### config.mk
export PLATFORM = asap7
export DESIGN_NAME = pipe_hazard_ctrl_flat
export DESIGN_NICKNAME = d
export VERILOG_FILES = /design/src/rtl/pipe_hazard_ctrl_if.sv /design/src/rtl/pipe_hazard_ctrl.sv /design/src/flat_wrapper.sv
export SDC_FILE = /design/constraint.sdc
export NUM_CORES = 1
export LEC_CHECK = 0
export CAP_MARGIN = 5
export CORE_AREA = 1 1 9.8 10
export CORNER = BC
export CTS_CLUSTER_SIZE = 10
export DETAILED_ROUTE_END_ITERATION = 10
export DIE_AREA = 0 0 10.8 11
export DONT_BUFFER_PORTS = 1
export PLACE_DENSITY = 0.68
export SLEW_MARGIN = 10
export SYNTH_ARGS = -nofsm -noshare
export SYNTH_HDL_FRONTEND = slang
export SYNTH_SLANG_ARGS = --single-unit
### constraint.sdc
# times in ps, capacitances in fF
create_clock -name clk -period 354 [get_ports clk]
set_input_delay 53.1 -clock clk [delete_from_list [all_inputs] [get_ports clk]]
set_output_delay 53.1 -clock clk [all_outputs]
set_load 1 [all_outputs]
### src/rtl/pipe_hazard_ctrl_if.sv
// Handshake bundle between the pipeline datapath and the hazard controller.
// master = pipeline side (drives decode/EXU/memory status), slave = controller.
interface pipe_hazard_ctrl_if #(
    parameter int unsigned PERF_W = 16
);
    logic              id_valid;
    logic [3:0]        id_type;
    logic [4:0]        id_rs1;
    logic [4:0]        id_rs2;
    logic [4:0]        id_rd;
    logic              ex_redirect;
    logic              mem_ack;
    logic              if_stall;
    logic              id_stall;
    logic              id_flush;
    logic              ex_bubble;
    logic              pipe_freeze;
    logic              mem_err;
    logic [1:0]        state;
    logic [PERF_W-1:0] stall_cycles;

    modport master (
        output id_valid, id_type, id_rs1, id_rs2, id_rd, ex_redirect, mem_ack,
        input  if_stall, id_stall, id_flush, ex_bubble, pipe_freeze, mem_err, state,
               stall_cycles
    );

    modport slave (
        input  id_valid, id_type, id_rs1, id_rs2, id_rd, ex_redirect, mem_ack,
        output if_stall, id_stall, id_flush, ex_bubble, pipe_freeze, mem_err, state,
               stall_cycles
    );
endinterface

### src/rtl/pipe_hazard_ctrl.sv
// Pipeline sequencing controller for the IF -> ID -> EX -> MEM core.
// Keeps a two-slot scoreboard (EX, MEM) and decides stall/flush/bubble/freeze
// combinationally each cycle; memory waits that run too long latch a sticky error.
module pipe_hazard_ctrl #(
    parameter int unsigned MEM_TIMEOUT = 255,
    parameter int unsigned PERF_W      = 16
) (
    input logic               clk,
    input logic               rst,
    pipe_hazard_ctrl_if.slave bus
);
    typedef enum logic [1:0] {
        StRun      = 2'd0,
        StMemWait  = 2'd1,
        StCsrDrain = 2'd2,
        StErr      = 2'd3
    } state_e;

    localparam logic [3:0]  TypeLoad    = 4'd7;
    localparam logic [3:0]  TypeStore   = 4'd8;
    localparam logic [3:0]  TypeCsr     = 4'd9;
    // Counter value on the last tolerated pending cycle in MEM_WAIT.
    localparam logic [15:0] TimeoutLast = 16'(MEM_TIMEOUT - 1);

    state_e            state_q, state_d;
    logic [15:0]       tmo_q, tmo_d;
    logic [PERF_W-1:0] perf_q;

    logic              ex_valid_q, ex_load_q, ex_mem_q;
    logic [4:0]        ex_rd_q;
    logic              mem_valid_q, mem_mem_q;

    logic uses_rs1, uses_rs2;
    logic mem_pending, redirect, load_use, csr_hz, ex_take;
    logic if_stall, id_stall, id_flush, ex_bubble, pipe_freeze, mem_err;

    // Register read set of the instruction in decode.
    always_comb begin
        uses_rs1 = 1'b0;
        uses_rs2 = 1'b0;
        case (bus.id_type)
            4'd0, 4'd5, 4'd7, 4'd9: uses_rs1 = 1'b1;
            4'd1, 4'd6, 4'd8: begin
                uses_rs1 = 1'b1;
                uses_rs2 = 1'b1;
            end
            default: ;
        endcase
    end

    assign mem_pending = mem_valid_q && mem_mem_q && !bus.mem_ack;
    // A redirect level with nothing in EX is stale and ignored.
    assign redirect    = bus.ex_redirect && ex_valid_q;
    assign load_use    = bus.id_valid && ex_valid_q && ex_load_q && (ex_rd_q != 5'd0) &&
                         ((uses_rs1 && (bus.id_rs1 == ex_rd_q)) ||
                          (uses_rs2 && (bus.id_rs2 == ex_rd_q)));
    assign csr_hz      = bus.id_valid && (bus.id_type == TypeCsr) && (ex_valid_q || mem_valid_q);

    // Prioritised control decision and next state.
    always_comb begin
        state_d     = state_q;
        tmo_d       = '0;
        if_stall    = 1'b0;
        id_stall    = 1'b0;
        id_flush    = 1'b0;
        ex_bubble   = 1'b0;
        pipe_freeze = 1'b0;
        mem_err     = 1'b0;
        if (state_q == StErr) begin
            if_stall    = 1'b1;
            id_stall    = 1'b1;
            pipe_freeze = 1'b1;
            mem_err     = 1'b1;
        end else if (mem_pending) begin
            // Freeze wins over everything; a held redirect is acted on after the ack.
            if_stall    = 1'b1;
            id_stall    = 1'b1;
            pipe_freeze = 1'b1;
            if (state_q == StMemWait) begin
                tmo_d = tmo_q + 16'd1;
                if (tmo_q == TimeoutLast) begin
                    state_d = StErr;
                end
            end else begin
                state_d = StMemWait;
            end
        end else if (redirect) begin
            id_flush  = 1'b1;
            ex_bubble = 1'b1;
            state_d   = StRun;
        end else if (load_use) begin
            if_stall  = 1'b1;
            id_stall  = 1'b1;
            ex_bubble = 1'b1;
            state_d   = StRun;
        end else if (csr_hz) begin
            if_stall  = 1'b1;
            id_stall  = 1'b1;
            ex_bubble = 1'b1;
            state_d   = StCsrDrain;
        end else begin
            state_d = StRun;
        end
        if (rst) begin
            if_stall    = 1'b0;
            id_stall    = 1'b0;
            id_flush    = 1'b0;
            ex_bubble   = 1'b0;
            pipe_freeze = 1'b0;
            mem_err     = 1'b0;
        end
    end

    assign ex_take = bus.id_valid && !ex_bubble;

    // State, timeout counter, scoreboard and stall-cycle counter.
    always_ff @(posedge clk or posedge rst) begin
        if (rst) begin
            state_q     <= StRun;
            tmo_q       <= '0;
            perf_q      <= '0;
            ex_valid_q  <= 1'b0;
            ex_load_q   <= 1'b0;
            ex_mem_q    <= 1'b0;
            ex_rd_q     <= '0;
            mem_valid_q <= 1'b0;
            mem_mem_q   <= 1'b0;
        end else begin
            state_q <= state_d;
            tmo_q   <= tmo_d;
            if (!pipe_freeze) begin
                mem_valid_q <= ex_valid_q;
                mem_mem_q   <= ex_mem_q;
                ex_valid_q  <= ex_take;
                ex_rd_q     <= ex_take ? bus.id_rd : 5'd0;
                ex_load_q   <= ex_take && (bus.id_type == TypeLoad);
                ex_mem_q    <= ex_take &&
                               ((bus.id_type == TypeLoad) || (bus.id_type == TypeStore));
            end
            if (if_stall && (perf_q != '1)) begin
                perf_q <= perf_q + PERF_W'(1);
            end
        end
    end

    assign bus.if_stall     = if_stall;
    assign bus.id_stall     = id_stall;
    assign bus.id_flush     = id_flush;
    assign bus.ex_bubble    = ex_bubble;
    assign bus.pipe_freeze  = pipe_freeze;
    assign bus.mem_err      = mem_err;
    assign bus.state        = state_q;
    assign bus.stall_cycles = perf_q;
endmodule

### src/flat_wrapper.sv
// flat-port wrapper written by rule: the top's interface ports become plain ports
module pipe_hazard_ctrl_flat 
#(
    parameter int unsigned MEM_TIMEOUT = 255,
    parameter int unsigned PERF_W      = 16
)
  (clk, rst, bus_id_valid, bus_id_type, bus_id_rs1, bus_id_rs2, bus_id_rd, bus_ex_redirect, bus_mem_ack, bus_if_stall, bus_id_stall, bus_id_flush, bus_ex_bubble, bus_pipe_freeze, bus_mem_err, bus_state, bus_stall_cycles);
  pipe_hazard_ctrl_if #(.PERF_W(PERF_W)) bus_i ();
  input logic clk;
  input logic rst;
  input wire logic [$bits(bus_i.id_valid)-1:0] bus_id_valid;
  input wire logic [$bits(bus_i.id_type)-1:0] bus_id_type;
  input wire logic [$bits(bus_i.id_rs1)-1:0] bus_id_rs1;
  input wire logic [$bits(bus_i.id_rs2)-1:0] bus_id_rs2;
  input wire logic [$bits(bus_i.id_rd)-1:0] bus_id_rd;
  input wire logic [$bits(bus_i.ex_redirect)-1:0] bus_ex_redirect;
  input wire logic [$bits(bus_i.mem_ack)-1:0] bus_mem_ack;
  output wire logic [$bits(bus_i.if_stall)-1:0] bus_if_stall;
  output wire logic [$bits(bus_i.id_stall)-1:0] bus_id_stall;
  output wire logic [$bits(bus_i.id_flush)-1:0] bus_id_flush;
  output wire logic [$bits(bus_i.ex_bubble)-1:0] bus_ex_bubble;
  output wire logic [$bits(bus_i.pipe_freeze)-1:0] bus_pipe_freeze;
  output wire logic [$bits(bus_i.mem_err)-1:0] bus_mem_err;
  output wire logic [$bits(bus_i.state)-1:0] bus_state;
  output wire logic [$bits(bus_i.stall_cycles)-1:0] bus_stall_cycles;
  assign bus_i.id_valid = bus_id_valid;
  assign bus_i.id_type = bus_id_type;
  assign bus_i.id_rs1 = bus_id_rs1;
  assign bus_i.id_rs2 = bus_id_rs2;
  assign bus_i.id_rd = bus_id_rd;
  assign bus_i.ex_redirect = bus_ex_redirect;
  assign bus_i.mem_ack = bus_mem_ack;
  assign bus_if_stall = bus_i.if_stall;
  assign bus_id_stall = bus_i.id_stall;
  assign bus_id_flush = bus_i.id_flush;
  assign bus_ex_bubble = bus_i.ex_bubble;
  assign bus_pipe_freeze = bus_i.pipe_freeze;
  assign bus_mem_err = bus_i.mem_err;
  assign bus_state = bus_i.state;
  assign bus_stall_cycles = bus_i.stall_cycles;
  pipe_hazard_ctrl #(.MEM_TIMEOUT(MEM_TIMEOUT), .PERF_W(PERF_W)) u_core (.clk(clk), .rst(rst), .bus(bus_i));
endmodule
==> results.json, run 1 <==
{
  "worstRegToRegCells": 7,
  "preCtsSetupSlack_ps": 63.1,
  "slew_violations": 0,
  "grt_overflow_total": 0,
  "ys_seq_area_share_pct": 47.4,
  "grt_max_degree": 42,
  "layoutNonFillerInstCount": 348,
  "start_util_pct": 45.1,
  "fin_nets": 305,
  "irDropWorstVdd_mv": 3.66,
  "postCtsSetupRepairBufs": 0,
  "clockRootBuffer": "BUFx2",
  "dieHeight_microns": 11,
  "n_antenna_cell": 0,
  "wl_m2_microns": 208,
  "drive_gt1_share_pct": 19.9,
  "die-area_sq_um": 119,
  "holdPathStages": 1,
  "syn_to_final_growth_pct": 11.7,
  "dr_wl_m3_microns": 286,
  "globalplace.congestion": 0.535,
  "maxCapViolCount": 0,
  "cts_resized": 0,
  "syn-mean-instance-area_sq_um": 0.149,
  "grt_pass1_wl_microns": 952,
  "crit_arrival_ps": 271,
  "p_per_area_mw_per_mm2": 12200,
  "finalCriticalPeriod_ps": 324,
  "dpl_cell_area_sq_um": 38.5,
  "cp_slowest_stage_delay_ps": 55,
  "grtUsageTotal_pct": 6.28,
  "grt_pass1_vias": 2179,
  "cpMostUsedCell": "AND5x1",
  "critPathBufInv": 0,
  "ctsLongestPathBuffers": 2,
  "drc": 0,
  "fin_ws_ps": 30.0,
  "drtAntennaViolNets": 0,
  "cp.required_ps": 301,
  "cts_buffers": 5,
  "io_buffer_count": 0,
  "wl_per_cell_microns": 1.71,
  "clk_pin_slew_ps": 27,
  "end_kind": "primary output",
  "synthCells": 236,
  "core_area_sq_um": 77.9,
  "slew_headroom_pct": 66.3,
  "placed_cells": 340,
  "viasPerCell": 6.52,
  "tns_ps": 0,
  "worst_pin_slew_ps": 108,
  "first_iter_violations": 64,
  "yosys_warnings": 1,
  "finalHoldViolCount": 0,
  "crit_chain": "XOR2x2, AND5x1, AND5x1, AO211x2, AO21x1",
  "clock-sinks": 44,
  "route.m4.wl_microns": 74,
  "io_pins": 48,
  "top_layer_used": "M5",
  "yosysUniqueCellTypes": 32,
  "syn-cell-area_sq_um": 35.2,
  "hpwl_microns": 459,
  "dr.pass1.iters": 3,
  "slowest_stage": "DFFASRHQNx1",
  "synth.ff_latch_count": 44,
  "clock.fmax_mhz": 3090,
  "p_leak_nw": 19.4,
  "synth_async_sr_flop_share_pct": 100,
  "hold_buffers": 0,
  "wirelength_microns": 596,
  "path_depth": 5,
  "finalCritPeriodShare_pct": 91.5,
  "synth_flop_cell": "DFFASRHQNx1",
  "cp-start-kind": "flip-flop",
  "critical-path-top-delay-family": "compound AO/OA/AOI/OAI gates",
  "num_rows": 33,
  "chipWidth_microns": 10.8,
  "design_area_sq_um": 39.3,
  "criticalPathCategory": "reg2out",
  "status": "completed",
  "min_path_type": "in2reg",
  "via_count": 2269,
  "cts_tree": "built",
  "worst-path-max-fanout": 18,
  "finClkSkew_ps": 4.24,
  "setup_violations": 0,
  "rsz0062_at_grt": "false",
  "insertion_delay_ps": 40,
  "cts_max_level": 2
}
## cells by family after synthesis
kind of cell	count (synthesis)	share of synthesized area, %
other	1	0.124
and+or+nand+nor	99	26.8
xor gates and xnor gates	25	11.4
AOI/OAI and AO/OA	22	7.88
DFF	44	47.4
buffers and inverters	45	6.35
## per-stage QoR
step / utilization (%) / hold WS, ps / power, mW
finish: 50.4 / 10.5 / 0.480
global route: 50.4 / 7.58 / 0.498
CTS: 50.4 / 9.62 / 0.483
detailed placement: 49.4 / 41.3 / 0.383
global placement: 49.4 / 41.9 / 0.381
floorplan: - / 39.7 / 0.369
## worst paths after layout
| kind | start | to | slack, ps |
|---|---|---|---|
| worst min-delay path | bus_id_rd[4] | u_core.ex_rd_q[4] | 11 |
| max in group asynchronous | rst | u_core.ex_valid_q | 259 |
| worst max register to register | u_core.ex_rd_q[2] | u_core.bus.stall_cycles[1] | 57 |
| worst min register to register | u_core.ex_valid_q | u_core.mem_valid_q | 38 |
| min in group asynchronous | rst | u_core.mem_valid_q | 13 |
| worst max-delay path | u_core.ex_rd_q[2] | bus_id_stall | 30 |
## layout by cell type (no fill, tap or decap), types with 5 or more instances in the layout
master and n:
NAND2x1 15, AND3x1 30, DFFASRHQNx1 44, XOR2x2 11
INVx1 39, AO32x1 8, AND5x1 6, AND4x1 10
NOR2x1 7, AND2x2 6, XNOR2x2 13, TIEHIx1 44
OR2x2 5, BUFx2 6
## routing by layer
metal	GRT usage, %	up-vias
M1	-	844
M3	12.1	130
M6	0	0
M5	2.20	0
M4	3.22	28
M2	13.6	1267
M7	0	-
## final cells by class
type	count	area (sq um)
Multi-Input combinational cell	146	16.2
Tap cell	66	1.92
Clock buffer	7	0.671
Clock inverter	1	0.0729
Fill cell	408	38.7
Tie cell	44	1.92
Inverter	39	1.71
Timing Repair Buffer	1	0.0875
Sequential cell	44	16.7
## registers in the layout (all words and copies together), names as in the netlist
signal,count
u_core.ex_valid_q,1
u_core.ex_load_q,1
u_core.ex_rd_q,5
u_core.ex_mem_q,1
u_core.mem_mem_q,1
u_core.mem_valid_q,1
u_core.tmo_q,16
u_core.bus.stall_cycles,16
u_core.bus.state,2
## where the power goes
part           internal (mW)  switching [mW]  leakage [nW]
Sequential             0.183          0.0367          4.92
Combinational         0.0784          0.0784          13.9
Clock                 0.0435          0.0597         0.538
Total                  0.305           0.175          19.4
## cell usage after synthesis (2+ instances only)
library cell | count | share of area, %
AO21x1 | 3 | 0.75
AO32x1 | 8 | 2.7
AND4x1 | 10 | 2.9
INVx1 | 39 | 4.9
AND5x1 | 6 | 2.0
NOR2x1 | 7 | 1.7
BUFx2 | 4 | 0.83
OA21x2 | 2 | 0.58
OR3x1 | 4 | 1.0
XOR2x2 | 11 | 5.0
NAND2x1 | 15 | 3.7
AOI21x1 | 2 | 0.66
DFFASRHQNx1 | 44 | 47
OR3x4 | 2 | 0.75
OR2x2 | 5 | 1.2
XNOR2x2 | 13 | 5.9
AND3x1 | 30 | 7.5
AND2x2 | 6 | 1.5
OR5x1 | 4 | 1.3
OR2x4 | 4 | 1.3
OR4x1 | 4 | 1.2
OAI21x1 | 3 | 1.0
Note: power is estimated with default switching activity, not from simulation.
==> run 2, diff against run 1 <==
--- a/config.mk
+++ b/config.mk
@@ -13,6 +13,7 @@
 export DIE_AREA = 0 0 10.8 11
 export DONT_BUFFER_PORTS = 1
 export PLACE_DENSITY = 0.68
+export RECOVER_POWER = 50
 export SLEW_MARGIN = 10
 export SYNTH_ARGS = -nofsm -noshare
 export SYNTH_HDL_FRONTEND = slang
==> constraint.sdc (replaced) <==
# times in ps, capacitances in fF
create_clock -name clk -period 354 [get_ports clk]
set_input_delay 0 -clock clk [delete_from_list [all_inputs] [get_ports clk]]
set_output_delay 0 -clock clk [all_outputs]
set_load 1 [all_outputs]
==> run 2 against run 1 <==
- setup slack gained 27 ps
- critical path depth increased by 2
- clock skew about the same
- die area is the same
- cell count rose by 11%
- register-to-register slack hardly changed
- sequential share of layout area decreased by 2.7 points
- first-iteration DRC count fell by 9.4%
- global-route usage rose by 0.33 points
- hold slack got worse by 7.4 ps
- critical endpoint is now u_core.bus.stall_cycles[1]
==> results.json, run 2 (synthesis results as in run 1) <==
{
  "status": "completed",
  "io_pins": 48,
  "p_sw_share_pct": 36.2,
  "cp.required_ps": 381,
  "clock.fmax_mhz": 3370,
  "pwr-share-seq_pct": 45.1,
  "clock-sinks": 44,
  "worstRegToRegCells": 7,
  "switchingPower_mw": 0.177,
  "cts_max_level": 2,
  "final_util_pct": 53.8,
  "drc": 0,
  "finalCritPeriodShare_pct": 83.9,
  "wirelength_microns": 631,
  "tns_ps": 0,
  "worst_pin_slew_ps": 163,
  "finalCriticalPeriod_ps": 297,
  "globalplace.congestion": 0.527,
  "pwr-share-clk_pct": 21.0,
  "insertion_delay_ps": 40,
  "reg2reg_slack_ps": 57,
  "viasPerCell": 6.29,
  "reg2reg_to": "u_core.bus.stall_cycles[1]",
  "clockRootBuffer": "BUFx2",
  "irDropWorstVdd_mv": 2.91,
  "grt_pass1_vias": 2317,
  "r2r_start": "u_core.ex_rd_q[2]",
  "grt_overflow_total": 0,
  "die-area_sq_um": 119,
  "hold_buffers": 37,
  "criticalPathCategory": "reg2reg",
  "io_buffer_count": 0,
  "maxCapViolCount": 0,
  "drive_gt1_share_pct": 29.2,
  "p_per_area_mw_per_mm2": 11700,
  "clk_pin_slew_ps": 29,
  "power_frac_comb_pct": 33.9,
  "p_leak_nw": 21.1,
  "holdPathEnd": "u_core.ex_valid_q",
  "slew_headroom_pct": 49.1,
  "cts_buffers": 5,
  "hpwl_microns": 449,
  "cts_resized": 0,
  "core_area_sq_um": 77.9,
  "holdPathStages": 4,
  "dieHeight_microns": 11,
  "num_rows": 33,
  "postCtsSetupRepairBufs": 0,
  "drtAntennaViolNets": 0,
  "final_cell_mix": "BUFx2, DFFASRHQNx1, TIEHIx1, INVx1, AND3x1",
  "slew_violations": 0,
  "fill_cells": 402,
  "grt_pass1_wl_microns": 1020,
  "min_path_type": "in2reg",
  "finalHoldViolCount": 0,
  "rsz0062_at_grt": "false",
  "finClkSkew_ps": 4.27,
  "end_kind": "flip-flop",
  "worst-path-max-fanout": 18,
  "wl_per_cell_microns": 1.64,
  "chipWidth_microns": 10.8,
  "via_count": 2422,
  "grt_max_degree": 54,
  "first_iter_violations": 58,
  "crit_arrival_ps": 325,
  "syn_to_final_growth_pct": 19.3,
  "start_util_pct": 45.1,
  "fin_nets": 342,
  "worstHoldStart": "bus_id_valid",
  "layoutNonFillerInstCount": 385,
  "grtUsageTotal_pct": 6.62,
  "n_antenna_cell": 0,
  "dr.pass1.iters": 2,
  "cp-start-kind": "flip-flop",
  "placed_cells": 340,
  "cts_tree": "built",
  "ctsLongestPathBuffers": 2,
  "setup_violations": 0,
  "internal_power_mw": 0.312
}
==> run 2: cell types whose count changed in the layout (fill, tap and decap cells not counted) <==
cell / change
BUFx2: +38
BUFx3: -1
==> run 2: power by group through the flow <==
stage,logic [mW],clock network (mW),registers [mW]
2_1_floorplan,0.149,0,0.219
3_3_place_gp,0.157,0,0.224
3_5_place_dp,0.159,0,0.225
4_1_cts,0.167,0.105,0.220
5_1_grt,0.175,0.110,0.224
6_report,0.166,0.103,0.220
==> run 2: worst max-delay path by stage <==
stage                       from  slack [ps]                     endpoint
2_1_floorplan  u_core.ex_rd_q[0]          92  u_core.bus.stall_cycles[10]
3_3_place_gp   u_core.ex_rd_q[0]          66   u_core.bus.stall_cycles[7]
3_5_place_dp   u_core.ex_rd_q[0]          64   u_core.bus.stall_cycles[7]
4_1_cts        u_core.ex_rd_q[2]          58   u_core.bus.stall_cycles[7]
5_1_grt        u_core.ex_rd_q[2]          47   u_core.bus.stall_cycles[7]
6_report       u_core.ex_rd_q[2]          57   u_core.bus.stall_cycles[1]
==> run 2: cell type report <==
| class | count | area [sq um] | share of cell area [%] |
|---|---|---|---|
| tie cells | 44 | 1.92 | 4.59 |
| multi-input cells | 146 | 16.2 | 38.6 |
| clock inverters | 1 | 0.0729 | 0.174 |
| well taps | 66 | 1.92 | 4.59 |
| repair buffers | 38 | 2.77 | 6.60 |
| flip-flops and latches | 44 | 16.7 | 39.8 |
| clock buffers | 7 | 0.671 | 1.60 |
| inverters | 39 | 1.71 | 4.07 |
==> run 2: metal layers <==
layer / global-route usage, % / routed length (microns) / vias to the layer above
M7: 0 / 0 / -
M4: 3.19 / 75 / 30
M6: 0 / 0 / 0
M3: 13.2 / 310 / 149
M1: - / - / 919
M5: 1.78 / 18 / 0
M2: 14.3 / 226 / 1324
==> run 2: through the flow <==
stage / power [mW] / hold slack (ps) / cell area, sq um / setup slack [ps]
2_1_floorplan: 0.369 / 1.98 / 37.0 / 92.2
3_3_place_gp: 0.381 / 2.10 / 38.5 / 65.9
3_5_place_dp: 0.383 / 2.25 / 38.5 / 64.4
4_1_cts: 0.492 / 1.73 / 42.0 / 57.6
5_1_grt: 0.508 / 1.02 / 41.9 / 47.1
6_report: 0.489 / 3.09 / 41.9 / 56.8
==> run 2: critical path, stage by stage (launching register included) <==
cell and delay [ps]:
DFFASRHQNx1 56, XOR2x2 29, AND5x1 29, AND5x1 34
AO211x2 24, AO21x1 52, AND3x1 30, XNOR2x2 23
==> run 3, diff against run 2 <==
==> constraint.sdc (replaced) <==
# times in ps, capacitances in fF
create_clock -name clk -period 300 [get_ports clk]
set_input_delay 0 -clock clk [delete_from_list [all_inputs] [get_ports clk]]
set_output_delay 0 -clock clk [all_outputs]
set_load 1 [all_outputs]
==> run 3 against run 2 <==
- largest power group unchanged
- critical path depth unchanged
- via count increased by 2.1%
- core utilization increased by 0.56 points
- hold slack got worse by 1.5 ps
==> results.json, run 3 (synthesis results as in run 1) <==
{
  "status": "completed",
  "fill_cells": 434,
  "dr_wl_m3_microns": 305,
  "drc": 0,
  "crit_arrival_ps": 305,
  "finalCriticalPeriod_ps": 275,
  "worst_pin_slew_ps": 108,
  "wirelength_microns": 626,
  "layout_commonest_cell": "BUFx2",
  "via_count": 2474,
  "io_pins": 48,
  "crit_path_start": "u_core.bus.stall_cycles[3]",
  "slew_headroom_pct": 66.3,
  "clockRootBuffer": "BUFx2",
  "clock.fmax_mhz": 3640,
  "finClkSkew_ps": 3.96,
  "n_antenna_cell": 0,
  "dpl_cell_area_sq_um": 39.0,
  "cp-start-kind": "flip-flop",
  "placed_cells": 345,
  "cts_tree": "built",
  "multi_input_area_sq_um": 16.2,
  "p_total_mw": 0.574,
  "syn_to_final_growth_pct": 20.6,
  "p_leak_nw": 21.8,
  "final_util_pct": 54.4,
  "wl_per_cell_microns": 1.61,
  "die-area_sq_um": 119,
  "clock-sinks": 44,
  "dieHeight_microns": 11,
  "whs_ps": 1.59,
  "grt_max_degree": 38,
  "holdPathStages": 4,
  "grt_pass1_wl_microns": 1040,
  "reg2reg_to": "u_core.bus.stall_cycles[11]",
  "p_sw_share_pct": 36.3,
  "worstHoldStart": "bus_ex_redirect",
  "switchingPower_mw": 0.208,
  "pwr-share-clk_pct": 19.7,
  "rsz0062_at_grt": "false",
  "chipWidth_microns": 10.8,
  "dr.pass1.iters": 4,
  "power_frac_comb_pct": 35.6,
  "grt_pass1_vias": 2401,
  "design_area_sq_um": 42.4,
  "io_buffer_count": 0,
  "insertion_delay_ps": 40,
  "critPathCapture": "u_core.bus.stall_cycles[11]",
  "route.m4.wl_microns": 79,
  "criticalPathCategory": "reg2reg",
  "worstRegToRegCells": 7,
  "cts_max_level": 2,
  "finalHoldViolCount": 0,
  "cts_buffers": 5,
  "start_util_pct": 45.1,
  "wl_m2_microns": 219,
  "p_per_area_mw_per_mm2": 13500,
  "preCtsSetupSlack_ps": 29.2,
  "final_cell_mix": "BUFx2, DFFASRHQNx1, TIEHIx1, INVx1, AND3x1",
  "pwr-share-seq_pct": 44.7,
  "drtAntennaViolNets": 0,
  "setup_violations": 0,
  "cp.required_ps": 330,
  "end_kind": "flip-flop",
  "viasPerCell": 6.34,
  "irDropWorstVdd_mv": 3.13,
  "layoutNonFillerInstCount": 390,
  "r2r_start": "u_core.bus.stall_cycles[3]",
  "core_area_sq_um": 77.9,
  "area.sequential_sq_um": 16.7,
  "postCtsSetupRepairBufs": 0,
  "maxCapViolCount": 0,
  "num_rows": 33,
  "first_iter_violations": 98,
  "worst-path-max-fanout": 13,
  "internal_power_mw": 0.366,
  "clk_pin_slew_ps": 27,
  "grt_overflow_total": 0,
  "drive_gt1_share_pct": 30.2,
  "fin_ws_ps": 25.4,
  "globalplace.congestion": 0.544,
  "min_path_type": "in2reg",
  "fin_nets": 347,
  "tns_ps": 0,
  "slew_violations": 0,
  "grtUsageTotal_pct": 6.70,
  "finalCritPeriodShare_pct": 91.5,
  "ctsLongestPathBuffers": 2,
  "reg2reg_slack_ps": 25,
  "hpwl_microns": 463
}
## run 3: changes by cell type in the layout (fill, tap and decap cells not counted), sizes merged
cell  previous run  this run
INV             40        39
BUF             45        51
## run 3: area by class of cell
| cell class | instances | area share (%) |
|---|---|---|
| tap | 66 | 4.54 |
| tie | 44 | 4.54 |
| sequential | 44 | 39.4 |
| multi-input combinational | 146 | 38.2 |
| timing repair buffer | 43 | 7.71 |
| inverter | 39 | 4.02 |
| clock buffer | 8 | 1.62 |
## run 3: critical path, cell delays in order (launching register included)
cell and delay, ps:
DFFASRHQNx1 54, OR5x1 40, OR4x1 30, OR3x1 27, OR4x1 53, AND3x1 23
AND2x2 15, XNOR2x2 20
## run 3: routing by layer
| metal | up-vias | track usage (%) | share of wire (%) |
|---|---|---|---|
| M6 | 0 | 0 | 0 |
| M3 | 161 | 13.3 | 49 |
| M7 | - | 0 | 0 |
| M1 | 928 | - | - |
| M5 | 0 | 2.10 | 3.5 |
| M4 | 32 | 3.26 | 13 |
| M2 | 1353 | 14.3 | 35 |
## run 3: worst min-delay path by stage
stage                                endpoint  slack, ps
after CTS                 u_core.bus.state[1]        0.2
final                     u_core.bus.state[1]          2
after floorplan             u_core.ex_rd_q[0]          2
after global routing      u_core.bus.state[1]          1
after detailed placement    u_core.ex_rd_q[1]          2
after global placement      u_core.ex_rd_q[4]          2
## run 3: power groups by stage
stage / logic, mW / registers [mW] / clock network (mW)
3_5_place_dp: 0.194 / 0.262 / 0
6_report: 0.204 / 0.257 / 0.113
3_3_place_gp: 0.193 / 0.261 / 0
5_1_grt: 0.215 / 0.260 / 0.122
2_1_floorplan: 0.176 / 0.259 / 0
4_1_cts: 0.205 / 0.257 / 0.113
## run 3: repair_timing
| item | CTS | global route |
|---|---|---|
| hold buffers | 37 | 0 |
| endpoints found under the hold margin | 26 | 0 |
| resized for setup | 0 | 0 |
